This run uses the IHP SG13G2 PDK with a modified .lib file. The gates' delay, capacitance and power values were changed, so the results differ from those of the original IHP SG13G2. The other PDK files (.lef, .gds, wire RC) are unchanged.

===== src/rtl/neighbor_exchange_controller_pkg.sv =====
// Shared definitions for the neighbor exchange controller: lane count and FSM state encoding.
package utils;

    localparam int NEIGHBOR_LANES = 8;

    typedef enum logic [1:0] {
        IDLE  = 2'd0,
        RUN   = 2'd1,
        DRAIN = 2'd2,
        DONE  = 2'd3
    } xchg_state_t;

endpackage


===== src/rtl/neighbor_exchange_controller_if.sv =====
// Batch bus between the halo source, the exchange controller and the neighbor processor.
// The master side is the halo source / processor model; the slave side is the controller.
interface neighbor_exchange_controller_if #(
    parameter int RW     = 8,
    parameter int DATA_W = 8
);
    import utils::*;

    logic                                    in_valid;
    logic                                    in_ready;
    logic [NEIGHBOR_LANES-1:0][DATA_W-1:0]   in_value;
    logic [NEIGHBOR_LANES-1:0][RW-1:0]       in_row;
    logic [NEIGHBOR_LANES-1:0][RW-1:0]       in_column;
    logic [NEIGHBOR_LANES-1:0]               in_lane_valid;
    logic                                    leftover_inputs;
    logic [NEIGHBOR_LANES-1:0][DATA_W-1:0]   neighbor_input_value;
    logic [NEIGHBOR_LANES-1:0][RW-1:0]       neighbor_input_row;
    logic [NEIGHBOR_LANES-1:0][RW-1:0]       neighbor_input_column;
    logic [NEIGHBOR_LANES-1:0]               neighbor_input_write_enable;

    modport master (
        output in_valid, in_value, in_row, in_column, in_lane_valid, leftover_inputs,
        input  in_ready, neighbor_input_value, neighbor_input_row, neighbor_input_column,
               neighbor_input_write_enable
    );

    modport slave (
        input  in_valid, in_value, in_row, in_column, in_lane_valid, leftover_inputs,
        output in_ready, neighbor_input_value, neighbor_input_row, neighbor_input_column,
               neighbor_input_write_enable
    );

endinterface


===== src/rtl/neighbor_exchange_controller_popcount.sv =====
// Combinational count of set lanes in an 8-lane enable mask.
module lane_popcount
    import utils::*;
(
    input  logic [NEIGHBOR_LANES-1:0] lanes,
    output logic [3:0]                count
);

    // Sum the lane bits.
    always_comb begin
        count = '0;
        for (int i = 0; i < NEIGHBOR_LANES; i++) begin
            count = count + {3'b000, lanes[i]};
        end
    end

endmodule


===== src/rtl/neighbor_exchange_controller.sv =====
// Neighbor exchange controller: accepts halo batches, trims them to the tile's expected
// lane count, and feeds a single-entry output register to the neighbor processor, holding
// it while the processor reports leftover (bank-conflict) work.
module neighbor_exchange_controller
    import utils::*;
#(
    parameter  int TILE_SIZE = 256,
    parameter  int LANES     = NEIGHBOR_LANES,
    parameter  int DATA_W    = 8,
    localparam int RW        = $clog2(TILE_SIZE)
)(
    input  logic                         clk,
    input  logic                         reset_n,
    input  logic                         start,
    input  logic                         abort,
    input  logic [15:0]                  expected_count,
    input  logic [1:0]                   bitwidth_in,
    neighbor_exchange_controller_if.slave bus,
    output logic [1:0]                   bitwidth,
    output logic                         busy,
    output logic                         done,
    output logic                         overflow,
    output logic [15:0]                  accepted_count,
    output logic [15:0]                  stall_cycles
);

    // Keep only the lowest-indexed valid lanes that still fit in the remaining room.
    function automatic logic [LANES-1:0] mask_lanes(input logic [LANES-1:0] lv,
                                                    input logic [15:0]      room);
        logic [LANES-1:0] m;
        logic [15:0]      taken;
        m     = '0;
        taken = '0;
        for (int i = 0; i < LANES; i++) begin
            if (lv[i] && (taken < room)) begin
                m[i]  = 1'b1;
                taken = taken + 16'd1;
            end
        end
        return m;
    endfunction

    // Counter increment that sticks at all-ones.
    function automatic logic [15:0] sat_inc(input logic [15:0] v);
        return (v == 16'hFFFF) ? v : v + 16'd1;
    endfunction

    xchg_state_t state_q, state_d;

    logic [15:0]                 exp_q;
    logic [15:0]                 acc_q;
    logic [15:0]                 stall_q;
    logic                        ovf_q;
    logic [1:0]                  bw_q;
    logic [LANES-1:0][DATA_W-1:0] val_q;
    logic [LANES-1:0][RW-1:0]    row_q;
    logic [LANES-1:0][RW-1:0]    col_q;
    logic [LANES-1:0]            we_q;

    logic [3:0]       pop_we;
    logic [3:0]       pop_load;
    logic [LANES-1:0] load_mask;
    logic             occupied;
    logic             consume;
    logic             in_ready_c;
    logic             load;
    logic [15:0]      committed;
    logic [15:0]      remaining;
    logic [15:0]      committed_next;

    lane_popcount u_pop_we   (.lanes(we_q),      .count(pop_we));
    lane_popcount u_pop_load (.lanes(load_mask), .count(pop_load));

    // Lanes in the output register are already committed to the tile, consumed or not.
    assign occupied       = |we_q;
    assign consume        = occupied && !bus.leftover_inputs;
    assign committed      = acc_q + 16'(pop_we);
    assign remaining      = exp_q - committed;
    assign load_mask      = mask_lanes(bus.in_lane_valid, remaining);
    assign in_ready_c     = (state_q == RUN) && !abort && (remaining != 16'd0)
                            && (!occupied || consume);
    assign load           = in_ready_c && bus.in_valid;
    assign committed_next = committed + (load ? 16'(pop_load) : 16'd0);

    // State register.
    always_ff @(posedge clk or negedge reset_n) begin
        if (!reset_n) state_q <= IDLE;
        else          state_q <= state_d;
    end

    // Next-state logic; abort wins over everything including start.
    always_comb begin
        state_d = state_q;
        if (abort) begin
            state_d = IDLE;
        end else begin
            case (state_q)
                IDLE:    if (start) state_d = RUN;
                RUN:     if (committed_next == exp_q) state_d = DRAIN;
                DRAIN:   if (!occupied && !bus.leftover_inputs) state_d = DONE;
                DONE:    state_d = IDLE;
                default: state_d = IDLE;
            endcase
        end
    end

    // Output register, counters and latched tile parameters.
    always_ff @(posedge clk or negedge reset_n) begin
        if (!reset_n) begin
            exp_q   <= '0;
            acc_q   <= '0;
            stall_q <= '0;
            ovf_q   <= 1'b0;
            bw_q    <= '0;
            val_q   <= '0;
            row_q   <= '0;
            col_q   <= '0;
            we_q    <= '0;
        end else begin
            if (bus.leftover_inputs && occupied) stall_q <= sat_inc(stall_q);
            if (abort) begin
                we_q <= '0;
            end else if ((state_q == IDLE) && start) begin
                exp_q   <= expected_count;
                bw_q    <= bitwidth_in;
                acc_q   <= '0;
                stall_q <= '0;
                ovf_q   <= 1'b0;
                val_q   <= '0;
                row_q   <= '0;
                col_q   <= '0;
                we_q    <= '0;
            end else begin
                if (consume) acc_q <= acc_q + 16'(pop_we);
                if (load) begin
                    val_q <= bus.in_value;
                    row_q <= bus.in_row;
                    col_q <= bus.in_column;
                    we_q  <= load_mask;
                    if (load_mask != bus.in_lane_valid) ovf_q <= 1'b1;
                end else if (consume) begin
                    we_q <= '0;
                end
            end
        end
    end

    assign bus.in_ready                    = in_ready_c;
    assign bus.neighbor_input_value        = val_q;
    assign bus.neighbor_input_row          = row_q;
    assign bus.neighbor_input_column       = col_q;
    assign bus.neighbor_input_write_enable = we_q;

    assign bitwidth       = bw_q;
    assign busy           = (state_q == RUN) || (state_q == DRAIN);
    assign done           = (state_q == DONE);
    assign overflow       = ovf_q;
    assign accepted_count = acc_q;
    assign stall_cycles   = stall_q;

endmodule


===== src/flat_wrapper.sv =====
// flat-port wrapper written by rule: the top's interface ports become plain ports
module neighbor_exchange_controller_flat import utils::*;
#(
    parameter  int TILE_SIZE = 256,
    parameter  int LANES     = NEIGHBOR_LANES,
    parameter  int DATA_W    = 8,
    localparam int RW        = $clog2(TILE_SIZE)
)
  (clk, reset_n, start, abort, expected_count, bitwidth_in, bitwidth, busy, done, overflow, accepted_count, stall_cycles, bus_in_valid, bus_in_value, bus_in_row, bus_in_column, bus_in_lane_valid, bus_leftover_inputs, bus_in_ready, bus_neighbor_input_value, bus_neighbor_input_row, bus_neighbor_input_column, bus_neighbor_input_write_enable);
  neighbor_exchange_controller_if #(.RW(8), .DATA_W(DATA_W)) bus_i ();
  input  logic clk;
  input  logic reset_n;
  input  logic start;
  input  logic abort;
  input  logic [15:0] expected_count;
  input  logic [1:0] bitwidth_in;
  output logic [1:0] bitwidth;
  output logic busy;
  output logic done;
  output logic overflow;
  output logic [15:0] accepted_count;
  output logic [15:0] stall_cycles;
  input wire logic [$bits(bus_i.in_valid)-1:0] bus_in_valid;
  input wire logic [$bits(bus_i.in_value)-1:0] bus_in_value;
  input wire logic [$bits(bus_i.in_row)-1:0] bus_in_row;
  input wire logic [$bits(bus_i.in_column)-1:0] bus_in_column;
  input wire logic [$bits(bus_i.in_lane_valid)-1:0] bus_in_lane_valid;
  input wire logic [$bits(bus_i.leftover_inputs)-1:0] bus_leftover_inputs;
  output wire logic [$bits(bus_i.in_ready)-1:0] bus_in_ready;
  output wire logic [$bits(bus_i.neighbor_input_value)-1:0] bus_neighbor_input_value;
  output wire logic [$bits(bus_i.neighbor_input_row)-1:0] bus_neighbor_input_row;
  output wire logic [$bits(bus_i.neighbor_input_column)-1:0] bus_neighbor_input_column;
  output wire logic [$bits(bus_i.neighbor_input_write_enable)-1:0] bus_neighbor_input_write_enable;
  assign bus_i.in_valid = bus_in_valid;
  assign bus_i.in_value = bus_in_value;
  assign bus_i.in_row = bus_in_row;
  assign bus_i.in_column = bus_in_column;
  assign bus_i.in_lane_valid = bus_in_lane_valid;
  assign bus_i.leftover_inputs = bus_leftover_inputs;
  assign bus_in_ready = bus_i.in_ready;
  assign bus_neighbor_input_value = bus_i.neighbor_input_value;
  assign bus_neighbor_input_row = bus_i.neighbor_input_row;
  assign bus_neighbor_input_column = bus_i.neighbor_input_column;
  assign bus_neighbor_input_write_enable = bus_i.neighbor_input_write_enable;
  neighbor_exchange_controller #(.TILE_SIZE(TILE_SIZE), .LANES(LANES), .DATA_W(DATA_W)) u_core (.clk(clk), .reset_n(reset_n), .start(start), .abort(abort), .expected_count(expected_count), .bitwidth_in(bitwidth_in), .bus(bus_i), .bitwidth(bitwidth), .busy(busy), .done(done), .overflow(overflow), .accepted_count(accepted_count), .stall_cycles(stall_cycles));
endmodule

===== config.mk =====
export PLATFORM = ihp-sg13g2
export DESIGN_NAME = neighbor_exchange_controller_flat
export DESIGN_NICKNAME = d
export VERILOG_FILES = /design/src/rtl/neighbor_exchange_controller_pkg.sv /design/src/rtl/neighbor_exchange_controller_if.sv /design/src/rtl/neighbor_exchange_controller_popcount.sv /design/src/rtl/neighbor_exchange_controller.sv /design/src/flat_wrapper.sv
export SDC_FILE = /design/constraint.sdc
export NUM_CORES = 1
export LEC_CHECK = 0
export ABC_CLOCK_PERIOD_IN_PS = 10630
export CORE_UTILIZATION = 50
export CTS_CLUSTER_SIZE = 5
export DETAILED_ROUTE_END_ITERATION = 10
export DONT_BUFFER_PORTS = 1
export GPL_TIMING_DRIVEN = 0
export LIB_FILES = /design/modified/sg13g2_stdcell_typ_1p20V_25C.lib
export PLACE_DENSITY_LB_ADDON = 0.1
export SYNTH_ARGS = -nofsm -noshare
export SYNTH_HDL_FRONTEND = slang
export SYNTH_SLANG_ARGS = --single-unit

===== constraint.sdc =====
create_clock -name clk -period 10.63 [get_ports clk]
set_input_delay 0.5315 -clock clk [delete_from_list [all_inputs] [get_ports clk]]
set_output_delay 0.5315 -clock clk [all_outputs]
set_load 0.1 [all_outputs]

===== ihp-sg13g2_excerpts/config.mk =====
# From ihp-sg13g2/config.mk (excerpt)
# A value set with ?= is a default, which the design's own settings replace.
export DONT_USE_CELLS += \
sg13g2_lgcp_1 \
sg13g2_sighold \
sg13g2_slgcp_1 \
sg13g2_dfrbp_2
export IO_PLACER_V ?= Metal2
export IO_PLACER_H ?= Metal3
export MIN_ROUTING_LAYER    ?= Metal2
export MAX_ROUTING_LAYER    ?= Metal5

===== ihp-sg13g2_excerpts/tech.lef =====
# From ihp-sg13g2/lef/sg13g2_tech.lef (excerpt)
LAYER Metal1
  TYPE ROUTING ;
  DIRECTION HORIZONTAL ;
  PITCH 0.42 ;
  WIDTH 0.16 ;
END Metal1
LAYER Metal2
  TYPE ROUTING ;
  DIRECTION VERTICAL ;
  PITCH 0.48 ;
  WIDTH 0.20 ;
END Metal2
LAYER Metal3
  TYPE ROUTING ;
  DIRECTION HORIZONTAL ;
  PITCH 0.42 ;
  WIDTH 0.20 ;
END Metal3
LAYER Metal4
  TYPE ROUTING ;
  DIRECTION VERTICAL ;
  PITCH 0.48 ;
  WIDTH 0.20 ;
END Metal4
LAYER Metal5
  TYPE ROUTING ;
  DIRECTION HORIZONTAL ;
  PITCH 0.42 ;
  WIDTH 0.20 ;
END Metal5
# From ihp-sg13g2/lef/sg13g2_stdcell.lef (excerpt)
SITE CoreSite
  CLASS CORE ;
  SIZE 0.48 BY 3.78 ;
END CoreSite

===== ihp-sg13g2_excerpts/setRC.tcl =====
# From ihp-sg13g2/setRC.tcl (excerpt)
# Resistance in kohm and capacitance in pF, per um of wire. Final timing uses extracted values instead.
set_layer_rc -layer Metal2 -resistance 2.53519E-03 -capacitance 1.69121E-04
set_layer_rc -layer Metal3 -resistance 1.54329E-03 -capacitance 1.82832E-04
set_layer_rc -layer Metal4 -resistance 6.31424E-04 -capacitance 1.66454E-04
set_layer_rc -layer Metal5 -resistance 6.84051E-04 -capacitance 8.57431E-05
set_wire_rc -signal -resistance 2.07259E-03 -capacitance 1.73072E-04
set_wire_rc -clock -resistance 2.48603E-03 -capacitance 1.44812E-04

===== ihp-sg13g2_excerpts/modified/cells.lib =====
/* Modified .lib (not the original IHP SG13G2 values) */
/* Excerpt of the modified library that the flow read. Cells: for some kinds of gate, the type with
   the most total area after synthesis. It also covers part of the worst setup path after layout.
   Delay tables are given for some arcs of that path, cut to the rows and columns near its slews and
   loads. Where several tables fit an arc's edges, the slowest sets its delay; tables that set no
   delay on this path are left out. The other tables are samples, cut to their first index points.
   Other cells, attributes and tables are omitted. */
/* /design/modified/sg13g2_stdcell_typ_1p20V_25C.lib (modified) */
library (sg13g2_stdcell_typ_1p20V_25C) {
  delay_model : table_lookup;
  capacitive_load_unit (1,pf);
  leakage_power_unit : "1pW";
  time_unit : "1ns";
  voltage_unit : "1V";
  nom_voltage : 1.2;
  power_lut_template (POWER_7x7ds1) {
    variable_1 : input_transition_time;
    variable_2 : total_output_net_capacitance;
  }
  lu_table_template (TIMING_DELAY_7x7ds1) {
    variable_1 : input_net_transition;
    variable_2 : total_output_net_capacitance;
  }
  power_lut_template (passive_POWER_7x1ds1) {
    variable_1 : input_transition_time;
  }
  cell (sg13g2_a21o_1) {
    area : 12.7008;
    pin (X) {
      direction : "output";
      function : "((A1*A2)+B1)";
      max_capacitance : 0.3;
      timing () {
        related_pin : "A2";
        timing_sense : positive_unate;
        timing_type : combinational;
        when : "!B1";
        cell_fall (TIMING_DELAY_7x7ds1) {
          index_1 ("0.0186, 0.0966");
          index_2 ("0.001, 0.0234, 0.039");
          values ( \
            "0.127702, 0.209592, 0.255541", \
            "0.167391, 0.250116, 0.295986" \
          );
        }
      }
    }
    pin (A1) {
      direction : "input";
      capacitance : 0.00301651;
    }
    pin (A2) {
      direction : "input";
      capacitance : 0.00311615;
    }
    pin (B1) {
      direction : "input";
      capacitance : 0.00292111;
    }
  }
  cell (sg13g2_a21oi_1) {
    area : 9.072;
    cell_leakage_power : 219.796;
    pin (Y) {
      direction : "output";
      function : "!((A1*A2)+B1)";
      max_capacitance : 0.3;
    }
    pin (A1) {
      direction : "input";
      capacitance : 0.00334545;
    }
    pin (A2) {
      direction : "input";
      capacitance : 0.00338493;
    }
    pin (B1) {
      direction : "input";
      capacitance : 0.0031949;
    }
  }
  cell (sg13g2_and2_1) {
    area : 9.072;
    cell_leakage_power : 195.406;
    pin (X) {
      direction : "output";
      function : "(A*B)";
      max_capacitance : 0.3;
      timing () {
        related_pin : "A";
        timing_sense : positive_unate;
        timing_type : combinational;
        cell_rise (TIMING_DELAY_7x7ds1) {
          index_1 ("0.0186, 0.0966, 0.174");
          index_2 ("0.001, 0.0234");
          values ( \
            "0.0563529, 0.11482", \
            "0.0837141, 0.143008", \
            "0.101669, 0.161666" \
          );
        }
      }
    }
    pin (A) {
      direction : "input";
      capacitance : 0.0030765;
    }
    pin (B) {
      direction : "input";
      capacitance : 0.00306871;
    }
  }
  cell (sg13g2_buf_1) {
    area : 7.2576;
    cell_leakage_power : 162.166;
    pin (X) {
      direction : "output";
      function : "A";
      max_capacitance : 0.3;
    }
    pin (A) {
      direction : "input";
      capacitance : 0.00239919;
    }
  }
  cell (sg13g2_buf_2) {
    area : 9.072;
    pin (X) {
      direction : "output";
      function : "A";
      max_capacitance : 0.6;
      timing () {
        related_pin : "A";
        timing_sense : positive_unate;
        timing_type : combinational;
        cell_rise (TIMING_DELAY_7x7ds1) {
          index_1 ("0.0186, 0.0966, 0.174, 0.3294");
          index_2 ("0.001, 0.0468, 0.078");
          values ( \
            "0.0712067, 0.160277, 0.215858", \
            "0.118756, 0.209198, 0.264719", \
            "0.149521, 0.241845, 0.297451", \
            "0.194046, 0.291741, 0.346441" \
          );
        }
      }
    }
    pin (A) {
      direction : "input";
      capacitance : 0.00277642;
    }
  }
  cell (sg13g2_dfrbpq_1) {
    area : 48.9888;
    cell_leakage_power : 1112.92;
    pin (Q) {
      direction : "output";
      function : "IQ";
      max_capacitance : 0.3;
    }
    pin (CLK) {
      direction : "input";
      capacitance : 0.00296356;
      internal_power () {
        rise_power (passive_POWER_7x1ds1) {
          index_1 ("0.0186, 0.0966, 0.174");
          values ( \
            "0.0181168, 0.0174832, 0.0175265" \
          );
        }
      }
    }
    pin (D) {
      direction : "input";
      capacitance : 0.00151899;
    }
    pin (RESET_B) {
      direction : "input";
      capacitance : 0.00544273;
    }
    ff (IQ,IQN) {
      clear : "RESET_B'";
      clocked_on : "CLK";
      next_state : "D";
    }
  }
  cell (sg13g2_dfrbpq_2) {
    area : 50.8032;
    pin (Q) {
      direction : "output";
      function : "IQ";
      max_capacitance : 0.6;
      timing () {
        related_pin : "CLK";
        timing_sense : non_unate;
        timing_type : rising_edge;
        cell_rise (TIMING_DELAY_7x7ds1) {
          index_1 ("0.0186, 0.0966");
          index_2 ("0.078, 0.1296, 0.216");
          values ( \
            "0.31674, 0.396941, 0.531024", \
            "0.358748, 0.439055, 0.573136" \
          );
        }
      }
    }
    pin (CLK) {
      direction : "input";
      capacitance : 0.00297359;
    }
    pin (D) {
      direction : "input";
      capacitance : 0.00152291;
    }
    pin (RESET_B) {
      direction : "input";
      capacitance : 0.00548987;
    }
    ff (IQ,IQN) {
      clear : "RESET_B'";
      clocked_on : "CLK";
      next_state : "D";
    }
  }
  cell (sg13g2_inv_1) {
    area : 5.4432;
    cell_leakage_power : 114.666;
    pin (Y) {
      direction : "output";
      function : "!(A)";
      max_capacitance : 0.3;
      timing () {
        related_pin : "A";
        timing_sense : negative_unate;
        timing_type : combinational;
        cell_rise (TIMING_DELAY_7x7ds1) {
          index_1 ("0.0186, 0.0966");
          index_2 ("0.001, 0.0234, 0.039");
          values ( \
            "0.01748, 0.0721624, 0.108916", \
            "0.0338584, 0.108272, 0.146491" \
          );
        }
      }
    }
    pin (A) {
      direction : "input";
      capacitance : 0.00378503;
    }
  }
  cell (sg13g2_mux2_1) {
    area : 18.144;
    cell_leakage_power : 487.751;
    pin (X) {
      direction : "output";
      function : "(!S*A0)+(S*A1)";
      max_capacitance : 0.3;
      timing () {
        related_pin : "S";
        timing_sense : negative_unate;
        timing_type : combinational;
        when : "(A0 * !A1)";
        cell_fall (TIMING_DELAY_7x7ds1) {
          index_1 ("0.174, 0.3294");
          index_2 ("0.001, 0.0234, 0.039");
          values ( \
            "0.264774, 0.35504, 0.404905", \
            "0.306581, 0.396975, 0.446704" \
          );
        }
      }
    }
    pin (A0) {
      direction : "input";
      capacitance : 0.00286397;
    }
    pin (A1) {
      direction : "input";
      capacitance : 0.00297115;
    }
    pin (S) {
      direction : "input";
      capacitance : 0.00520182;
    }
  }
  cell (sg13g2_nand3_1) {
    area : 9.072;
    cell_leakage_power : 201.397;
    pin (Y) {
      direction : "output";
      function : "!(A*B*C)";
      max_capacitance : 0.3;
      internal_power () {
        related_pin : "C";
        rise_power (POWER_7x7ds1) {
          index_1 ("0.0186, 0.0966");
          index_2 ("0.001, 0.0234");
          values ( \
            "0.00253792, 0.00255079", \
            "0.00230882, 0.00243565" \
          );
        }
      }
    }
    pin (A) {
      direction : "input";
      capacitance : 0.00319654;
    }
    pin (B) {
      direction : "input";
      capacitance : 0.00334053;
    }
    pin (C) {
      direction : "input";
      capacitance : 0.00330688;
    }
  }
  cell (sg13g2_nand4_1) {
    area : 10.8864;
    pin (Y) {
      direction : "output";
      function : "!(A*B*C*D)";
      max_capacitance : 0.3;
      timing () {
        related_pin : "D";
        timing_sense : negative_unate;
        timing_type : combinational;
        cell_fall (TIMING_DELAY_7x7ds1) {
          index_1 ("0.0186, 0.0966, 0.174, 0.3294");
          index_2 ("0.001, 0.0234");
          values ( \
            "0.116139, 0.365246", \
            "0.152312, 0.405979", \
            "0.1771, 0.43881", \
            "0.213486, 0.495621" \
          );
        }
      }
    }
    pin (A) {
      direction : "input";
      capacitance : 0.00318684;
    }
    pin (B) {
      direction : "input";
      capacitance : 0.00334148;
    }
    pin (C) {
      direction : "input";
      capacitance : 0.00336227;
    }
    pin (D) {
      direction : "input";
      capacitance : 0.00332927;
    }
  }
  cell (sg13g2_nor2_1) {
    area : 7.2576;
    cell_leakage_power : 89.5574;
    pin (Y) {
      direction : "output";
      function : "!(A+B)";
      max_capacitance : 0.3;
    }
    pin (A) {
      direction : "input";
      capacitance : 0.00419614;
    }
    pin (B) {
      direction : "input";
      capacitance : 0.0040283;
    }
  }
  cell (sg13g2_nor3_2) {
    area : 16.3296;
    pin (Y) {
      direction : "output";
      function : "!(A+B+C)";
      max_capacitance : 0.6;
      timing () {
        related_pin : "C";
        timing_sense : negative_unate;
        timing_type : combinational;
        cell_rise (TIMING_DELAY_7x7ds1) {
          index_1 ("0.0186, 0.0966, 0.174");
          index_2 ("0.001, 0.0468");
          values ( \
            "0.0606502, 0.332119", \
            "0.0910809, 0.370519", \
            "0.109766, 0.410617" \
          );
        }
      }
    }
    pin (A) {
      direction : "input";
      capacitance : 0.00794837;
    }
    pin (B) {
      direction : "input";
      capacitance : 0.00793748;
    }
    pin (C) {
      direction : "input";
      capacitance : 0.00768915;
    }
  }
  cell (sg13g2_o21ai_1) {
    area : 9.072;
    cell_leakage_power : 135.505;
    pin (Y) {
      direction : "output";
      function : "!((A1+A2)*B1)";
      max_capacitance : 0.3;
      timing () {
        related_pin : "A1";
        timing_sense : negative_unate;
        timing_type : combinational;
        cell_rise (TIMING_DELAY_7x7ds1) {
          index_1 ("0.0186, 0.0966, 0.174");
          index_2 ("0.001, 0.0234");
          values ( \
            "0.0815466, 0.272825", \
            "0.116325, 0.312359", \
            "0.138938, 0.346193" \
          );
        }
      }
      internal_power () {
        related_pin : "B1";
        rise_power (POWER_7x7ds1) {
          index_1 ("0.0186, 0.0966");
          index_2 ("0.001, 0.0234");
          values ( \
            "0.00222672, 0.00290197", \
            "0.00202507, 0.00259164" \
          );
        }
      }
    }
    pin (A1) {
      direction : "input";
      capacitance : 0.00414701;
    }
    pin (A2) {
      direction : "input";
      capacitance : 0.00410894;
    }
    pin (B1) {
      direction : "input";
      capacitance : 0.00394784;
    }
  }
  cell (sg13g2_or2_1) {
    area : 9.072;
    cell_leakage_power : 148.215;
    pin (X) {
      direction : "output";
      function : "(A+B)";
      max_capacitance : 0.3;
    }
    pin (A) {
      direction : "input";
      capacitance : 0.00306125;
    }
    pin (B) {
      direction : "input";
      capacitance : 0.00284843;
    }
  }
  cell (sg13g2_or4_1) {
    area : 14.5152;
    pin (X) {
      direction : "output";
      function : "(A+B+C+D)";
      max_capacitance : 0.3;
      timing () {
        related_pin : "B";
        timing_sense : positive_unate;
        timing_type : combinational;
        cell_rise (TIMING_DELAY_7x7ds1) {
          index_1 ("0.174, 0.3294, 0.6408");
          index_2 ("0.0234, 0.039");
          values ( \
            "0.200084, 0.242605", \
            "0.242612, 0.28476", \
            "0.305908, 0.348035" \
          );
        }
      }
    }
    pin (A) {
      direction : "input";
      capacitance : 0.00320893;
    }
    pin (B) {
      direction : "input";
      capacitance : 0.00309647;
    }
    pin (C) {
      direction : "input";
      capacitance : 0.00305584;
    }
    pin (D) {
      direction : "input";
      capacitance : 0.00295404;
    }
  }
  cell (sg13g2_xnor2_1) {
    area : 14.5152;
    cell_leakage_power : 352.528;
    pin (Y) {
      direction : "output";
      function : "!(A^B)";
      max_capacitance : 0.3;
      timing () {
        related_pin : "B";
        timing_sense : positive_unate;
        timing_type : combinational;
        when : "A";
        cell_fall (TIMING_DELAY_7x7ds1) {
          index_1 ("0.0186, 0.0966, 0.174");
          index_2 ("0.001, 0.0234");
          values ( \
            "0.102874, 0.233362", \
            "0.14866, 0.282598", \
            "0.17839, 0.313982" \
          );
        }
      }
    }
    pin (A) {
      direction : "input";
      capacitance : 0.00764563;
    }
    pin (B) {
      direction : "input";
      capacitance : 0.0069201;
    }
  }
}

# results with the modified .lib
======== Use of the excerpt's cells after synthesis ========
instances and area
  library cell                   number  total area (um^2)
  dfrbpq_1                       253     12394.2
  o21ai_1                        311     2821.4
  nand3_1                        248     2249.9
  inv_1                          245     1333.6
  buf_1                          128     929.0
  xnor2_1                        56      812.9
  nor2_1                         100     725.8
  a21oi_1                        79      716.7
  a21o_1                         31      393.7
  mux2_1                         18      326.6
  nand4_1                        25      272.2
  and2_1                         27      244.9
  or2_1                          17      154.2
  nor3_2                         9       147.0
  or4_1                          10      145.2
  buf_2                          14      127.0
  types not in the excerpt (28)  443     5574.5
  all cells                      2014    29368.6

======== Slew, load and delay along the final worst setup path ========
Extracted parasitics: loads include the wires, and delays are computed at the effective capacitance, not at the whole load.
launch
  kind .................................... register to register
  clock arrival at the launching flip-flop .. 0.4415 ns
arcs
  library cell    arc       transitions   wire delay to the input (ns)  input slew (ns)  fanout  load (pF)  cell delay (ns)  arrival at the output (ns)
  dfrbpq_2        CLK to Q  rise to rise  0.0000                        0.0316           2       0.1321     0.4045           0.8460
  buf_16          A to X    rise to rise  0.0003                        0.3037           4       0.0308     0.1956           1.0420
  buf_8           A to X    rise to rise  0.0003                        0.0445           3       0.0181     0.0954           1.1377
  buf_2           A to X    rise to rise  0.0002                        0.0298           8       0.0437     0.1607           1.2986
  nor4_1          D to Y    rise to fall  0.0008                        0.1239           1       0.0098     0.1145           1.4139
  nor3_2          A to Y    fall to rise  0.0001                        0.0861           2       0.0079     0.1609           1.5750
  nand4_1         A to Y    rise to fall  0.0001                        0.1205           1       0.0040     0.1602           1.7353
  buf_2           A to X    fall to fall  0.0000                        0.1348           2       0.0164     0.1657           1.9010
  xnor2_1         B to Y    fall to fall  0.0002                        0.0512           3       0.0108     0.1797           2.0810
  buf_2           A to X    fall to fall  0.0001                        0.1186           3       0.0131     0.1535           2.2345
  a221oi_1        B2 to Y   fall to rise  0.0002                        0.0446           1       0.0074     0.2218           2.4565
  buf_2           A to X    rise to rise  0.0001                        0.2005           6       0.0313     0.2186           2.6752
  (+36 left out)  -         -             -                             -                -       -          -                -
  buf_1           A to X    rise to rise  0.0000                        0.0479           1       0.0046     0.0926           8.9928
  nand2_1         A to Y    rise to fall  0.0001                        0.0373           1       0.0049     0.0737           9.0666
  a221oi_1        B2 to Y   fall to rise  0.0000                        0.0851           1       0.0059     0.2238           9.2904
  or4_1           B to X    rise to rise  0.0001                        0.1804           5       0.0313     0.2231           9.5136
  nor4_2          D to Y    rise to fall  0.0004                        0.1307           3       0.0129     0.0981           9.6120
  buf_1           A to X    fall to fall  0.0001                        0.0872           1       0.0099     0.1320           9.7441
  nor3_2          C to Y    fall to rise  0.0002                        0.0519           3       0.0205     0.1906           9.9349
  mux2_1          S to X    rise to fall  0.0005                        0.2098           1       0.0140     0.3268           10.2622
  nor4_2          D to Y    fall to rise  0.0002                        0.0924           1       0.0044     0.1387           10.4012
  nand4_1         D to Y    rise to fall  0.0000                        0.1478           1       0.0039     0.2023           10.6035
  buf_2           A to X    fall to fall  0.0000                        0.1251           2       0.0200     0.1679           10.7714
  a21o_1          A2 to X   fall to fall  0.0007                        0.0572           1       0.0032     0.1555           10.9276
end of the path
  arrival time ............................ 10.9276 ns
  required time ........................... 10.9469 ns
  path slack .............................. 0.0193 ns

# results with the modified .lib
==> impl_results.md <==
- Status: complete, no violations
- Worst skew pair latency: 0.45 ns
- Simple-gate share of the synthesized area: 22.82%
- Tmin final: 10.61 ns
- Initial core utilization: about 50%
- Metal2 Use GR: 30.77%
- Initial drt markers: 1233
- GR Util All Layers: 12.60%
- Final WL: 78020 um
- Ranking of synthesized cells by area: dfrbpq_1, o21ai_1, nand3_1, inv_1, buf_1
- Metal3 Use GR: 20.40%
- Gr ovfl total: 0
- Post-synth net total: 2238
- Global-route wire length before repair: 112800 um
- Slew margin rel.: 20.86%
- Actual slew at the worst max-slew pin: 1.984 ns
- Via Count: 15540
- Unrepaired setup endpoints after global routing: true
- Ys flop type: dfrbpq_1
- Initial antenna violation count: 0
- PortBufs: 0
- CTS tree: built
- Die area: 0.07693 mm^2
- Share of cells above drive strength 1: 11.59%
- Hold-fix buffers, CTS: 0
- Largest net degree at the start of global routing: 254
- Syn_area_per_cell: roughly 15 um^2
- Post-synthesis mux area share: about 1.2%
- Crit share post-route: between 90 and 100%
- Worst endpoint required time: 10.95 ns
- Max-fanout violation count: 0
- Gr busiest metal: Metal2
- Final Hold Vio Count: 0
- GPL Wtd Cong: 0.5230
- Worst VDD drop: between 6 and 7 mV
- Final hold slack: 0.2067 ns
- CORE AREA: 0.05761 mm^2
- Post-synth top area cell: dfrbpq_1
- Final setup violation count: 0
- Die height: about 280 um
- CP most frequent cell: buf_2
- Mapped Area: 0.02937 mm^2
- Post-DP HPWL: 60800 um
- Drt pass-1 iters: 5
- Post-synthesis compound-gate area fraction: 16.47%
- Metal4 usage: 0.2576%
- Num CTS Buffers: 60
- Count of cell types in the netlist: 44
- Area Overhead vs Synth: 16.21%
- Htree depth: 3
- Vias in the first global route: about 15000
- Max clock buf depth: 3
- Reg clk slew, reported paths: 0.03 ns
- Fillers: around 3100
- Num Clock Sinks: approximately 250
- Vias per cell: 6.719
- Arrival time worst endpoint: 10.93 ns
- Post-DRT Antenna Nets: 0
- # Taps: 0
- Leak: 3432 nW
- Clock Tree Root: buf_8
- Sequential-to-total area share from yosys stat: 42.20%
- Cells after synthesis: 2014
- Xor/xnor share of the synthesized area: 3.855%
- Critical path class: reg -> reg
- Crit path max fanout: 8
- Nets@finish: 2533
- Max Clock Freq: between 90 and 100 MHz
- Max-slew violation count: 0
- Number of synthesized register bits: 253
- Slowest CP cell: dfrbpq_2
- Die width: 277.4 um
- Skew final: around 0.014 ns
- Critical Path Sink Type: flip-flop
- Synth Warn #: 1
- Startpoint types: flip-flop
- PD cells: 160.2 mW/mm^2
- Wire per inst: 33.73 um
- Largest family of logic cells by synthesized area: simple AND/OR/NAND/NOR gates
- Maxcap violations: 0
- Area share of the largest cell type after synthesis: between 40% and 50%
- Fin Setup TNS: 0 ns
- Setup ws final: 0.01926 ns
- Pre-CTS WS: -1.804 ns
- Std cell rows: 63
- Hold Crit Class: in -> reg
- CP max stage delay: 0.40 ns
- Ant. Diodes: 0
- Drt drc: 0
- Total I/O pin count: 462
## worst max-delay path, delay by kind of cell, from the launching register on
kind	cells	cell delay (ns)
XOR/XNOR	3	0.60
AO/OA/AOI/OAI	13	2.57
buffers and inverters	22	3.38
multiplexers	1	0.33
AND/OR/NAND/NOR	20	3.18
flip-flops	1	0.40
## cells in the final DEF, fill, tap and decap left out, types with 22 or more instances in the layout
master,instances
buf_8,42
a221oi_1,26
a21o_1,31
buf_16,66
xnor2_1,56
and2_1,27
nand4_1,25
inv_1,245
o21ai_1,311
buf_4,31
nor2_1,98
buf_1,329
buf_2,41
dfrbpq_1,246
nand3_1,248
nor3_1,33
a22oi_1,30
nand2_1,105
a21oi_1,74
xor2_1,22
## synth_stat cells (21+ instances only)
| master | number |
|---|---|
| nand2_1 | 106 |
| buf_8 | 27 |
| xnor2_1 | 56 |
| a21oi_1 | 79 |
| nor2_1 | 100 |
| nor3_1 | 35 |
| nand2b_1 | 22 |
| o21ai_1 | 311 |
| inv_1 | 245 |
| and2_1 | 27 |
| a21o_1 | 31 |
| a221oi_1 | 26 |
| dfrbpq_1 | 253 |
| buf_1 | 128 |
| xor2_1 | 22 |
| nand4_1 | 25 |
| nor4_1 | 21 |
| a22oi_1 | 30 |
| nand3_1 | 248 |
| buf_4 | 33 |
## final timing paths
path	slack, ns	start	to	cells after the start
setup / recovery	0.02	u_core.accepted_count[0]$_DFFE_PN0P_	u_core.state_q[0]$_DFFE_PN0P_	59
hold / removal	0.21	bus_in_row[10]	u_core.bus.neighbor_input_row[10]$_DFFE_PN0P_	2
setup reg to reg	0.02	u_core.accepted_count[0]$_DFFE_PN0P_	u_core.state_q[0]$_DFFE_PN0P_	59
hold reg to reg	0.39	u_core.exp_q[2]$_DFFE_PN0P_	u_core.exp_q[2]$_DFFE_PN0P_	2
max in group asynchronous	9.93	reset_n	u_core.stall_cycles[7]$_DFF_PN0_	0
min in group asynchronous	0.23	reset_n	u_core.exp_q[5]$_DFFE_PN0P_	0
## power by group
part | switching [mW] | internal, mW
clock | 0.360 | 1.45
sequential | 0.443 | 2.38
combinational | 0.412 | 0.423
total | 1.21 | 4.25
## cell type report
class	count	area, um^2	share of cell area [%]
clock inverters	1	7.258	0.02126
plain buffers	208	2560	7.501
multi-input cells	1302	13170	38.58
inverters	248	1355	3.971
flip-flops and latches	253	12410	36.35
repair buffers	236	1882	5.513
clock buffers	65	2752	8.064
## logic make-up (layout without fill, tap and decap cells)
kind of cell              after synthesis  after routing
xor gates and xnor gates               78             78
and+or+nand+nor                       713            713
muxes                                  20             20
DFF                                   253            253
buffers and inverters                 459            758
AOI/OAI and AO/OA                     491            491
## registers in the layout, indices dropped and copies added, names as in the netlist
signal                                  flops
u_core.bus.neighbor_input_value            64
u_core.overflow                             1
u_core.exp_q                               16
u_core.accepted_count                      16
u_core.bus.neighbor_input_column           64
u_core.bus.neighbor_input_row              64
u_core.state_q                              2
u_core.bitwidth                             2
u_core.stall_cycles                        16
u_core.bus.neighbor_input_write_enable      8
## per-stage QoR
stage / utilization, % / std cells / cell area [um^2] / power, mW
2_1_floorplan: - / 2014 / 29370 / 3.409
5_1_grt: 59.24 / 2313 / 34130 / 5.591
6_report: 59.24 / 2313 / 34130 / 5.469
3_3_place_gp: 50.98 / 2014 / 29370 / 3.556
4_1_cts: 58.08 / 2246 / 33460 / 5.423
3_5_place_dp: 52.37 / 2124 / 30170 / 3.597
## layer usage
layer | routed length [um] | up-vias | part of all wire (%)
Metal1 | - | 7619 | -
Metal2 | 39130 | 7370 | 50
Metal3 | 35470 | 538 | 45
Metal4 | 3358 | 15 | 4.3
Metal5 | 62 | - | 0.079
## what timing repair did
action	in CTS	in global routing
gates resized for setup	26	31
endpoints found under the setup margin	2	2
pin swaps	51	74
setup buffers	56	70
(Power assumes the default switching activity.)
